===== src/rtl/key_debounce.sv =====
// key_debounce
//   Conditions the raw lock-keypad pins for the row generator. Each raw key
//   is double-flop synchronized, then debounced on its own: the debounced
//   level only flips after the synchronized level has disagreed with it for
//   DB_CYCLES consecutive clocks. An arbitration FSM then passes at most one
//   key through, rejects multi-key presses, and requires every key to be
//   released before it will accept another one (no rollover).
//
// Ports
//   clock    system clock, rising edge
//   reset    asynchronous active-low reset
//   Key_raw  raw key levels, 1 = pressed, asynchronous to clock
//   Key      arbitrated key vector, one-hot or all-zero (registered)
//   Press    one-cycle pulse when a key is accepted (registered)
//   Code     index of the accepted key, 4'hF when none (registered)
//   Jam      high while a multi-key press is being rejected (registered)
//
// Arbitration states
//   state | meaning
//   IDLE  | all keys released, ready to accept a single key
//   HELD  | one key accepted and still held; other keys are ignored
//   JAM   | two or more keys seen from IDLE; wait for all released
//   DRAIN | held key released while others remain; wait for all released

module key_debounce #(
    parameter int N_KEYS    = 12,
    parameter int DB_CYCLES = 20000
) (
    input  logic              clock,
    input  logic              reset,
    input  logic [N_KEYS-1:0] Key_raw,
    output logic [N_KEYS-1:0] Key,
    output logic              Press,
    output logic [3:0]        Code,
    output logic              Jam
);

    localparam int CW = $clog2(DB_CYCLES);
    localparam logic [CW-1:0] CNT_LAST = CW'(DB_CYCLES - 1);

    typedef enum logic [1:0] {
        IDLE  = 2'd0,
        HELD  = 2'd1,
        JAM   = 2'd2,
        DRAIN = 2'd3
    } state_t;

    logic [N_KEYS-1:0] sync_a;
    logic [N_KEYS-1:0] sync_b;
    logic [N_KEYS-1:0] d;
    logic [CW-1:0]     cnt [N_KEYS];

    state_t            state;
    state_t            state_nxt;
    logic [N_KEYS-1:0] key_q;
    logic [N_KEYS-1:0] key_nxt;
    logic [3:0]        code_q;
    logic [3:0]        code_nxt;
    logic              press_q;
    logic              press_nxt;
    logic              jam_q;
    logic              jam_nxt;

    logic              one_hot;
    logic              held_hit;
    logic [3:0]        idx;

    always_ff @(posedge clock or negedge reset) begin
        if (!reset) begin
            sync_a <= '0;
            sync_b <= '0;
        end else begin
            sync_a <= Key_raw;
            sync_b <= sync_a;
        end
    end

    // The counter tracks how long the synchronized level has disagreed with
    // the debounced level; it clears on agreement and on the flip, so it
    // never needs to wrap.
    always_ff @(posedge clock or negedge reset) begin
        if (!reset) begin
            d <= '0;
            for (int i = 0; i < N_KEYS; i++) begin
                cnt[i] <= '0;
            end
        end else begin
            for (int i = 0; i < N_KEYS; i++) begin
                if (sync_b[i] == d[i]) begin
                    cnt[i] <= '0;
                end else if (cnt[i] == CNT_LAST) begin
                    d[i]   <= ~d[i];
                    cnt[i] <= '0;
                end else begin
                    cnt[i] <= cnt[i] + 1'b1;
                end
            end
        end
    end

    always_comb begin
        one_hot  = (d != '0) && ((d & (d - 1'b1)) == '0);
        // key_q is the latched one-hot copy of the accepted key, so masking
        // with it tests d[Code] without an out-of-range index.
        held_hit = |(d & key_q);
        idx      = 4'hF;
        for (int i = 0; i < N_KEYS; i++) begin
            if (d[i]) begin
                idx = 4'(i);
            end
        end
    end

    always_ff @(posedge clock or negedge reset) begin
        if (!reset) begin
            state   <= IDLE;
            key_q   <= '0;
            code_q  <= 4'hF;
            press_q <= 1'b0;
            jam_q   <= 1'b0;
        end else begin
            state   <= state_nxt;
            key_q   <= key_nxt;
            code_q  <= code_nxt;
            press_q <= press_nxt;
            jam_q   <= jam_nxt;
        end
    end

    always_comb begin
        state_nxt = state;
        key_nxt   = key_q;
        code_nxt  = code_q;
        press_nxt = 1'b0;
        jam_nxt   = jam_q;
        case (state)
            IDLE: begin
                key_nxt  = '0;
                code_nxt = 4'hF;
                jam_nxt  = 1'b0;
                if (one_hot) begin
                    state_nxt = HELD;
                    key_nxt   = d;
                    code_nxt  = idx;
                    press_nxt = 1'b1;
                end else if (d != '0) begin
                    state_nxt = JAM;
                    jam_nxt   = 1'b1;
                end
            end
            HELD: begin
                if (!held_hit) begin
                    key_nxt   = '0;
                    code_nxt  = 4'hF;
                    state_nxt = (d == '0) ? IDLE : DRAIN;
                end
            end
            JAM: begin
                key_nxt  = '0;
                code_nxt = 4'hF;
                if (d == '0) begin
                    state_nxt = IDLE;
                    jam_nxt   = 1'b0;
                end
            end
            DRAIN: begin
                key_nxt  = '0;
                code_nxt = 4'hF;
                jam_nxt  = 1'b0;
                if (d == '0) begin
                    state_nxt = IDLE;
                end
            end
            default: begin
                state_nxt = IDLE;
                key_nxt   = '0;
                code_nxt  = 4'hF;
                jam_nxt   = 1'b0;
            end
        endcase
    end

    assign Key   = key_q;
    assign Code  = code_q;
    assign Press = press_q;
    assign Jam   = jam_q;

endmodule


===== config.mk =====
export PLATFORM = asap7
export DESIGN_NAME = key_debounce
export DESIGN_NICKNAME = d
export VERILOG_FILES = /design/src/rtl/key_debounce.sv
export SDC_FILE = /design/constraint.sdc
export NUM_CORES = 1
export LEC_CHECK = 0
export BUFFER_PORTS_ARGS = -buffer_cell BUFx2_ASAP7_75t_R
export CAP_MARGIN = 20
export CORE_ASPECT_RATIO = 1.75
export CORE_MARGIN = 1
export CORE_UTILIZATION = 62
export CORNER = BC
export DETAILED_ROUTE_END_ITERATION = 7
export GPL_TIMING_DRIVEN = 0
export PLACE_DENSITY = 0.78
export SETUP_SLACK_MARGIN = 2.0
export SLEW_MARGIN = 10
export SYNTH_ARGS = -nofsm -noshare
export SYNTH_HDL_FRONTEND = slang
export SYNTH_SLANG_ARGS = --single-unit

===== constraint.sdc =====
# times in ps, capacitances in fF
create_clock -name clock -period 280 [get_ports clock]
set_input_delay 70 -clock clock [delete_from_list [all_inputs] [get_ports clock]]
set_output_delay 70 -clock clock [all_outputs]
set_load 0.5 [all_outputs]

# After elaboration in Yosys (flattened, before gate mapping)
# Cells that the tools add are included.
[op_classes] reduce_logical=22 add_sub_neg=13 n_mux=54 n_eq_ne=31 bitwise_logic=26
[op_table] operator="15-bit two-way mux" n=24
[op_table] operator="15-bit by 1-bit adder with 15-bit output (second input constant)" n=12
[op_table] operator="15-bit equality test (second input constant)" n=12
[op_table] operator="4-bit two-way mux" n=14
[op_table] operator="12-bit case mux with 3 select lines" n=1
[op_table] operator="2-bit AND reduction" n=13
[op_table] operator="12-bit bitwise AND" n=2
[op_table] operator="12-bit zero test" n=2
[op_table] operator="12-bit two-way mux" n=2
[op_table] operator="1-bit inverter" n=24
[op_table] operator="1-bit equality test" n=12
[op_table] operator="4-bit case mux with 3 select lines" n=1
[op_table] operator="12-bit nonzero test" n=1
[op_table] operator="12-bit OR reduction" n=1
[op_table] operator="12-bit by 1-bit subtractor with 12-bit output (second input constant)" n=1
[op_table] operator="2-bit two-way mux" n=5
[op_table] operator="2-bit case mux with 3 select lines" n=1
[op_table] operator="1-bit two-way mux" n=5
[op_table] operator="2-bit equality test (second input constant)" n=2
[op_table] operator="2-bit inequality test (second input constant)" n=2
[op_table] operator="3-bit inequality test (second input constant)" n=1
[op_table] operator="1-bit case mux with 3 select lines" n=1
[op_table] operator="3-bit AND reduction" n=1
[op_table] operator="3-bit nonzero test" n=1
[op_table] operator="other kinds (5)" n=5
[word_totals] regBits=236 elab_cells=177 output_inout_bits=18 in_bits=14

# Logic depth before layout (Yosys ltp)
# Gate-level depths: netlist of the first run.
[depth] depth_word=14 mapped_depth=9 mapped_depth_nobuf=5

# Worst setup path before layout of the first run
# Ideal clock, no wire load.
[synth_path] path_kind="flip-flop to flip-flop" startpoint="reg cnt[15] in the netlist's numbering" endpoint="reg cnt[29] in the netlist's numbering" period_less_slack_ps=233.9 arrival_time_ps=219.3 setup_slack_ps=46.1 t_required_ps=265.4 setup_ps=14.6 stages_incl_launch_ff=7 path_buffers=1 cell_sequence="DFFASRHQNx1 > OR5x1 > OR5x1 > BUFx2 > OR4x1 > XOR2x2 > AND2x2"
[synth_between] elab_chain_len=3 word_cells_on_any_way=4 classes_between="add/sub: 1; eq/ne: 1; mux: 2"
[synth_lines] item="start, declared" line="51" source="logic [CW-1:0] cnt [N_KEYS];"
[synth_lines] item="start signal, assigned by index" line="95" source="cnt[i] <= cnt[i] + 1'b1;"
[synth_lines] item="15-bit by 1-bit adder with 15-bit output / 15-bit equality test (equally long branches)" line="95, 91"
[synth_lines] item="15-bit two-way mux (*)" line="91" source="end else if (cnt[i] == CNT_LAST) begin"
[synth_lines] item="15-bit two-way mux (*)" line="89" source="if (sync_b[i] == d[i]) begin"
# Every way passes the cells marked *; elsewhere a longest branch is shown, timed or not.
# A chain may end at the register's enable or synchronous reset.

# Worst setup path after layout of the first run
[layout_path] startpoint="reg cnt[0] in the netlist's numbering" endpoint="reg cnt[14] in the netlist's numbering"
# The elaborated chain is that of the path after synthesis.

==> flow_summary.ini, run 1 <==
[run_status]
status = finished, final reports clean

[clocking]
cts-htree-levels = 1
path_clk_slew_ps = 13
cts_buffers = 25
clockBufferDepth = 3
cts.sinks = 236
worstSkewPairLatency_ps = 75
postCtsSetupBuffers = 0
clockRootBuffer = BUFx4
cts_tree = built

[finish]
final_core_util_pct = 72.9
fin_area_sq_um = 187
final_nets = 1325
area_delta_synth_final_pct = 15.5
diodes = 0
nFillCells = 1342
post_route_cells_drive_above_1_share_pct = 22.9

[setup_path]
crit_required_ps = 339
cpMaxStageDelayCell = DFFASRHQNx1
path_max_fanout = 7
reg2reg_depth = 6
worst_setup_path_start_kind = flop
critPathTopFamily = simple AND/OR/NAND/NOR gates
r2r-end = cnt[14]$_DFF_PN0_
r2r-start = cnt[0]$_DFF_PN0_
crit_chain = OR5x1 -> OR5x1 -> BUFx2 -> OR4x1 -> XOR2x2 -> AND2x2
slowest_delay_ps = 54
ff2ff_setup_slack_ps = 32
crit_arrival_ps = 307
worst-setup-path-type = reg -> reg
cp-end-kind = flop
worstPathBufferInverterCount = 1
crit_top_cell = OR5x1

[min_path]
holdPathEnd = sync_a[9]$_DFF_PN0_
hold_start = Key_raw[9]
holdPathStages = 2
hp-class = in -> reg

[yosys]
synthFlopType = DFFASRHQNx1
synthTopCellsByCount = 236 x DFFASRHQNx1, 146 x AND3x1, 110 x NAND2x1, 87 x INVx1, 65 x OR3x1
syn_avg_cell_area_sq_um = 0.162
synth.area.top_cells = DFFASRHQNx1 55%, AND3x1 7.9%, NAND2x1 5.9%
yosysMostFrequentCell = DFFASRHQNx1
synth_cells = 1002
synth_area_sq_um = 162
ys_seq_elements = 236
yosys.cell_types.count = 34
seq_area_frac_synth_pct = 55.1
async_reset_ff_share_pct = 100
synth_top_area_share_pct = 55.1
yosysTopAreaCell = DFFASRHQNx1
yosysWarnings = 1

[sta]
timing.hold.ws_ps = 4.70
setup_viol = 0
fin_crit_ps = 248
fmax_mhz = 4040
rsz0062_at_grt = no
skew_ps = 7.09
final_hold_viol_count = 0
setup_tns_ps = 0
period_share_pct = 88.5
worst_slew_pin_slew_ps = 154
slew_viol_final = 0
relSlewSlack_pct = 51.8

[pwr]
sw_frac_of_total_pct = 28.3
seqPwrFrac_pct = 42.3
pwr-share-clk_pct = 50.5
power.switching_w = 0.000537
intPower_w = 0.00136
p_leak_nw = 86.9
comb_power_share_pct = 7.2
peakVddDrop_mv = 3.31
power_density_mw_per_mm2 = 10100

[route]
dr.pass1.iters = 4
vias_per_cell = 6.70
drt_iter0_drc = 266
totalWireLength_mm = 2.48
drcViolationCount = 0
ant_nets = 0
num_vias = 9924
wl_per_cell_um = 1.67

[global_route]
grt_overflow = 0
grt.total_usage_pct = 9.27
grt_pass1_wl_mm = 4.27
grt_pass1_vias = 9590
grt_max_degree = 83

[placed_design]
gp_congestion = 0.552
dpl.hpwl_mm = 1.73
io_buffers = 31
place_area_sq_um = 180

[flow_run]
cap_violations = 0

[floorplanning]
coreArea_sq_um = 257
dieArea_sq_um = 333
die_y_um = 23.4
rows = 78
die_w_um = 14.2
ios = 32
start_util_pct = 63.1
## metrics by stage
stage | setup slack [ps] | total power [W] | cells
finish | 32.3 | 0.00190 | 1481
global route | 25.8 | 0.00196 | 1481
CTS | 32.0 | 0.00191 | 1481
detailed placement | 36.7 | 0.000952 | 1427
global placement | -193 | 0.000947 | 1424
floorplan | 46.1 | 0.000910 | 1237
## worst max path at each step
| stage | cells past startpoint | startpoint | end | slack [ps] |
|---|---|---|---|---|
| floorplan | 6 | cnt[15]$_DFF_PN0_ | cnt[29]$_DFF_PN0_ | 46 |
| global placement | 1 | reset | Code[2]$_DFFE_PN1P_ | -193 |
| detailed placement | 6 | cnt[0]$_DFF_PN0_ | cnt[14]$_DFF_PN0_ | 37 |
| CTS | 6 | cnt[0]$_DFF_PN0_ | cnt[14]$_DFF_PN0_ | 32 |
| global route | 6 | cnt[60]$_DFF_PN0_ | cnt[74]$_DFF_PN0_ | 26 |
| finish | 6 | cnt[0]$_DFF_PN0_ | cnt[14]$_DFF_PN0_ | 32 |
## cells by family after synthesis
family / synth area share [%]
AO/OA/AOI/OAI: 6.55
XOR/XNOR: 5.96
buffers and inverters: 4.28
flip-flops: 55.1
other: 0.0269
AND/OR/NAND/NOR: 28.1
## area by class of cell
cell class                      count  area [sq um]  share of cell area (%)
Buffer                             30          3.08                    1.64
Clock buffer                       39          5.90                    3.15
Clock inverter                      2         0.175                  0.0933
Inverter                           88          3.86                    2.06
Multi-Input combinational cell    647          65.9                    35.1
Sequential cell                   236          89.5                    47.7
Tap cell                          156          4.55                    2.43
Tie cell                          236          10.3                    5.51
Timing Repair Buffer               47          4.21                    2.25
## layout by cell type, fill, tap and decap left out, types with 3 or more instances in the layout
cell type	Yosys	final
XNOR2x1	4	4
OA22x2	10	10
OA21x2	15	15
NOR2x1	8	8
OA211x2	4	4
OR2x2	39	39
AND4x1	9	9
OAI22x1	14	14
TIEHIx1	1	236
AND2x2	59	59
BUFx4	0	3
OR4x1	28	28
AND3x1	146	146
OAI21x1	34	34
NAND2x1	110	110
BUFx8	0	26
BUFx2	17	68
BUFx16f	0	3
AO21x1	5	5
OR3x1	65	65
DFFASRHQNx1	236	236
XOR2x2	47	47
OR5x1	32	32
XNOR2x2	9	9
INVx1	87	87
BUFx6f	8	8
## sequential cells by signal, summed over array words and instances, names as in the netlist
| register | cells |
|---|---|
| sync_a | 12 |
| Code | 4 |
| cnt | 180 |
| Press | 1 |
| Jam | 1 |
| state | 2 |
| sync_b | 12 |
| Key | 12 |
| d | 12 |
## metal layers
| metal | GRT usage (%) | wire, um | up-vias |
|---|---|---|---|
| M6 | 0 | 0 | 0 |
| M7 | 0 | 0 | - |
| M1 | - | - | 3784 |
| M4 | 1.67 | 163 | 44 |
| M5 | 2.20 | 56 | 0 |
| M2 | 20.3 | 863 | 5724 |
| M3 | 20.9 | 1400 | 372 |
## power by group through the flow
| stage | logic (W) | registers (W) | clock network [W] |
|---|---|---|---|
| 2_1_floorplan | 0.0000920 | 0.000818 | 0 |
| 6_report | 0.000137 | 0.000803 | 0.000959 |
| 4_1_cts | 0.000136 | 0.000803 | 0.000971 |
| 3_5_place_dp | 0.000131 | 0.000821 | 0 |
| 3_3_place_gp | 0.000124 | 0.000823 | 0 |
| 5_1_grt | 0.000146 | 0.000804 | 0.00101 |
## what timing repair did
item                      in CTS  in global routing
hold endpoints to repair      23                  0
resized for setup              0                  0
hold buffers                  13                  0
Power figures use the tool's default switching activity.
==> run 2: changes to the inputs <==
--- a/config.mk
+++ b/config.mk
@@ -7,9 +7,11 @@
 export LEC_CHECK = 0
 export BUFFER_PORTS_ARGS = -buffer_cell BUFx2_ASAP7_75t_R
 export CAP_MARGIN = 20
+export CELL_PAD_IN_SITES_DETAIL_PLACEMENT = 0
+export CELL_PAD_IN_SITES_GLOBAL_PLACEMENT = 1
 export CORE_ASPECT_RATIO = 1.75
 export CORE_MARGIN = 1
-export CORE_UTILIZATION = 62
+export CORE_UTILIZATION = 52
 export CORNER = BC
 export DETAILED_ROUTE_END_ITERATION = 7
 export GPL_TIMING_DRIVEN = 0
==> run 2 against run 1 <==
Die area is 17% higher. Clock-buffer cell count is 19 lower. Sequential share of layout area is 0.50 points higher. Critical endpoint unchanged.
==> flow_summary.ini, run 2 (synthesized netlist as in run 1, its figures left out) <==
[clocking]
postCtsSetupBuffers = 0
cts-htree-levels = 1
cts_tree = built
cts.sinks = 236
ctsHoldBuffers = 0
path_clk_slew_ps = 16
worstSkewPairLatency_ps = 62
clockBufferDepth = 3
cts-resized-gates = 0
clockRootBuffer = BUFx8
cts_buffers = 13

[route]
totalWireLength_mm = 2.52
wl_m4_um = 132
drcViolationCount = 0
num_vias = 9665
wl_per_cell_um = 1.73
wl_m3_mm = 1.38
vias_per_cell = 6.61
dr.pass1.iters = 4
ant_nets = 0
drt_iter0_drc = 241
m2_length_um = 964

[global_route]
grt_pass1_vias = 9277
grt_overflow = 0
grt.total_usage_pct = 8.07
grt_pass1_wl_mm = 4.28
grt_max_degree = 88

[pwr]
power.switching_w = 0.000524
seqPwrFrac_pct = 43.8
power_density_mw_per_mm2 = 9860
p_leak_nw = 85.7
p_total_w = 0.00183
sw_frac_of_total_pct = 28.6
peakVddDrop_mv = 4.64
intPower_w = 0.00130
pwr-share-clk_pct = 49.0
comb_power_share_pct = 7.2

[run_status]
status = finished, final reports clean

[floorplanning]
coreArea_sq_um = 308
die_w_um = 15.4
die_y_um = 25.4
dieArea_sq_um = 390
ios = 32
start_util_pct = 52.6
rows = 86

[finish]
regMostFlops = cnt
area_delta_synth_final_pct = 14.3
post_route_cells_drive_above_1_share_pct = 20.9
fin_area_sq_um = 185
largest_register_ffs = 180
diodes = 0
instances_no_fill = 1462
mostFrequentLayoutCells = 236 x DFFASRHQNx1, 236 x TIEHIx1, 146 x AND3x1
final_nets = 1299

[setup_path]
cp-end-kind = flop
r2r-end = cnt[14]$_DFF_PN0_
ff2ff_setup_slack_ps = 35
worst-setup-path-type = reg -> reg
path_max_fanout = 7
r2r-start = cnt[0]$_DFF_PN0_
reg2reg_depth = 6
worst_setup_path_start_kind = flop
crit_arrival_ps = 294
crit_required_ps = 329

[sta]
rsz0062_at_grt = no
worst_slew_pin_slew_ps = 148
fin_crit_ps = 245
fmax_mhz = 4080
final_hold_viol_count = 0
setup_viol = 0
setup_slack_ps = 34.6
skew_ps = 6.01
period_share_pct = 87.6
relSlewSlack_pct = 53.6
slew_viol_final = 0

[flow_run]
cap_violations = 0

[placed_design]
dp_cells = 1442
dpl.hpwl_mm = 1.77
gp_congestion = 0.550
place_area_sq_um = 181
io_buffers = 31
place_ws_ps = 36.2

[min_path]
hp-class = in -> async
-- run 2: critical path, stage by stage, from the launching register on --
cell	delay, ps
DFFASRHQNx1	54
OR5x1	51
OR5x1	36
BUFx2	22
OR4x1	30
XOR2x2	25
AND2x2	14
-- run 2: worst max-delay path by stage --
stage          slack, ps             endpoint               from  cells past startpoint
2_1_floorplan         46    cnt[29]$_DFF_PN0_  cnt[15]$_DFF_PN0_                      6
6_report              35    cnt[14]$_DFF_PN0_   cnt[0]$_DFF_PN0_                      6
3_3_place_gp        -220  Code[0]$_DFFE_PN1P_              reset                      1
3_5_place_dp          36    cnt[14]$_DFF_PN0_   cnt[0]$_DFF_PN0_                      6
5_1_grt               28    cnt[74]$_DFF_PN0_  cnt[60]$_DFF_PN0_                      6
4_1_cts               34    cnt[74]$_DFF_PN0_  cnt[60]$_DFF_PN0_                      6
-- run 2: cell type report --
cell class / count / area [sq um]
Fill cell: 1643 / 123
Multi-Input combinational cell: 647 / 65.9
Timing Repair Buffer: 33 / 2.97
Buffer: 30 / 3.08
Inverter: 88 / 3.86
Sequential cell: 236 / 89.5
Tap cell: 172 / 5.02
Clock buffer: 20 / 4.91
Tie cell: 236 / 10.3
-- run 2: routing by layer --
| metal | up-vias | part of all wire, % | global-route usage [%] |
|---|---|---|---|
| M1 | 3726 | - | - |
| M2 | 5610 | 38 | 18.4 |
| M3 | 298 | 55 | 17.8 |
| M4 | 31 | 5.2 | 1.47 |
| M5 | 0 | 1.7 | 1.56 |
| M6 | 0 | 0 | 0 |
| M7 | - | 0 | 0 |
-- run 2: power groups by stage --
stage / clock, W / combinational (W) / sequential (W)
after global routing: 0.000944 / 0.000141 / 0.000803
final: 0.000897 / 0.000131 / 0.000801
after CTS: 0.000913 / 0.000131 / 0.000803
after global placement: 0 / 0.000125 / 0.000823
after detailed placement: 0 / 0.000131 / 0.000821
after floorplan: 0 / 0.0000920 / 0.000818
-- run 2: per-stage QoR --
| step | setup TNS [ps] | util (%) | hold slack, ps |
|---|---|---|---|
| after floorplan | 0 | - | 30.8 |
| after global placement | -20192 | 58.3 | 30.9 |
| after detailed placement | 0 | 58.5 | 31.2 |
| after CTS | 0 | 60.1 | 4.43 |
| after global routing | 0 | 60.1 | 1.44 |
| final | 0 | 60.1 | 3.99 |
==> run 3: changes to the inputs <==
--- a/config.mk
+++ b/config.mk
@@ -5,7 +5,7 @@
 export SDC_FILE = /design/constraint.sdc
 export NUM_CORES = 1
 export LEC_CHECK = 0
-export BUFFER_PORTS_ARGS = -buffer_cell BUFx2_ASAP7_75t_R
+export BUFFER_PORTS_ARGS = -buffer_cell BUFx4_ASAP7_75t_R
 export CAP_MARGIN = 20
 export CELL_PAD_IN_SITES_DETAIL_PLACEMENT = 0
 export CELL_PAD_IN_SITES_GLOBAL_PLACEMENT = 1
==> run 3 against run 2 <==
Clock power is 1% lower. Fmax fell by 0.30%. Wire length grew 0.75%. Sequential cell count unchanged. Clock-buffer cell count down 4. Die area is the same. Critical path type unchanged. Critical endpoint is now cnt[74]$_DFF_PN0_.
==> flow_summary.ini, run 3 (synthesized netlist as in run 1, its figures left out) <==
[global_route]
grt_max_degree = 70
grt_overflow = 0
grt_pass1_wl_mm = 4.32
grt_pass1_vias = 9355
grt.total_usage_pct = 8.14

[clocking]
postCtsSetupBuffers = 0
cts-htree-levels = 1
clockRootBuffer = BUFx8
clockBufferDepth = 3
cts-resized-gates = 0
path_clk_slew_ps = 14
cts.sinks = 236
cts_tree = built
ctsHoldBuffers = 0
cts_buffers = 13
worstSkewPairLatency_ps = 62

[route]
drcViolationCount = 0
num_vias = 9699
vias_per_cell = 6.63
drt_iter0_drc = 186
wl_per_cell_um = 1.74
totalWireLength_mm = 2.54
dr.pass1.iters = 4
ant_nets = 0

[sta]
skew_ps = 5.14
setup_viol = 0
setup_tns_ps = 0
final_hold_viol_count = 0
setup_slack_ps = 33.9
period_share_pct = 87.9
relSlewSlack_pct = 50.3
worst_slew_pin_slew_ps = 159
slew_viol_final = 0
rsz0062_at_grt = no
fin_crit_ps = 246
fmax_mhz = 4060

[finish]
final_nets = 1300
area_delta_synth_final_pct = 14.9
regMostFlops = cnt
instances_no_fill = 1464
post_route_cells_drive_above_1_share_pct = 21.0
mostFrequentLayoutCells = 236 x DFFASRHQNx1, 236 x TIEHIx1, 146 x AND3x1
diodes = 0
largest_register_ffs = 180

[placed_design]
gp_congestion = 0.554
io_buffers = 31
dpl.hpwl_mm = 1.82
dp_cells = 1443
place_ws_ps = 36.3

[floorplanning]
rows = 86
ios = 32
die_y_um = 25.4
die_w_um = 15.4
start_util_pct = 52.6
dieArea_sq_um = 390
coreArea_sq_um = 308

[setup_path]
worst-setup-path-type = reg -> reg
crit_chain = OR5x1 -> OR5x1 -> BUFx2 -> OR4x1 -> XOR2x2 -> AND2x2
cpMaxStageDelayCell = DFFASRHQNx1
worstPathBufferInverterCount = 1
critPathTopFamily = simple AND/OR/NAND/NOR gates
crit_arrival_ps = 293
crit_top_cell = OR5x1
path_max_fanout = 7
crit_required_ps = 327
worst_setup_path_start_kind = flop
slowest_delay_ps = 54
cp-end-kind = flop

[pwr]
power.switching_w = 0.000541
peakVddDrop_mv = 5.73
seqPwrFrac_pct = 43.9
sw_frac_of_total_pct = 29.7
intPower_w = 0.00128
p_leak_nw = 87.2
pwr-share-clk_pct = 48.6
comb_power_share_pct = 7.4
power_density_mw_per_mm2 = 9770

[min_path]
hp-class = in -> async

[run_status]
status = finished, final reports clean

[flow_run]
cap_violations = 0
run 3: cell types whose count changed in the layout (fill, tap and decap cells not counted), sizes merged:
cell / delta
BUF: -3
INV: +5
run 3: layer usage:
layer  routed length, um  track usage [%]  share of wire, %  vias up
M4                   151             1.53               5.9       27
M7                     0                0                 0        -
M3                  1410             18.3                55      338
M1                     -                -                 -     3727
M6                     0                0                 0        0
M2                   943             18.2                37     5607
M5                    39             1.42               1.5        0
run 3: area by class of cell:
| cell class | instances | area [sq um] |
|---|---|---|
| Timing Repair Buffer | 34 | 4.17 |
| Multi-Input combinational cell | 647 | 65.9 |
| Inverter | 88 | 3.86 |
| Tie cell | 236 | 10.3 |
| Tap cell | 172 | 5.02 |
| Clock inverter | 5 | 0.365 |
| Clock buffer | 16 | 4.43 |
| Fill cell | 1667 | 122 |
| Buffer | 30 | 3.08 |
| Sequential cell | 236 | 89.5 |
run 3: power by group through the flow:
| stage | Sequential, W | Combinational [W] | Clock [W] |
|---|---|---|---|
| global placement | 0.000822 | 0.000128 | 0 |
| floorplan | 0.000818 | 0.0000920 | 0 |
| detailed placement | 0.000821 | 0.000135 | 0 |
| CTS | 0.000802 | 0.000135 | 0.000901 |
| finish | 0.000801 | 0.000135 | 0.000887 |
| global route | 0.000802 | 0.000145 | 0.000933 |
run 3: final timing paths:
path                                      from  depth (start not counted)                  end  slack [ps]
hold reg to reg            sync_a[9]$_DFF_PN0_                          1  sync_b[9]$_DFF_PN0_          29
max in group asynchronous                reset                          4    cnt[58]$_DFF_PN0_         125
min in group clock                  Key_raw[1]                          1  sync_a[1]$_DFF_PN0_          11
setup / recovery             cnt[60]$_DFF_PN0_                          6    cnt[74]$_DFF_PN0_          34
setup reg to reg             cnt[60]$_DFF_PN0_                          6    cnt[74]$_DFF_PN0_          34
hold / removal                           reset                          1   cnt[107]$_DFF_PN0_           5
run 3: metrics by stage:
stage                     area (sq um)  hold slack (ps)  total power, W  util, %
after global routing               187             4.70         0.00188     60.5
after floorplan                    173             30.8        0.000910        -
after CTS                          187             8.23         0.00184     60.5
after global placement             181             31.0        0.000950     58.6
after detailed placement           182             31.1        0.000956     58.9
final                              187             4.79         0.00182     60.5
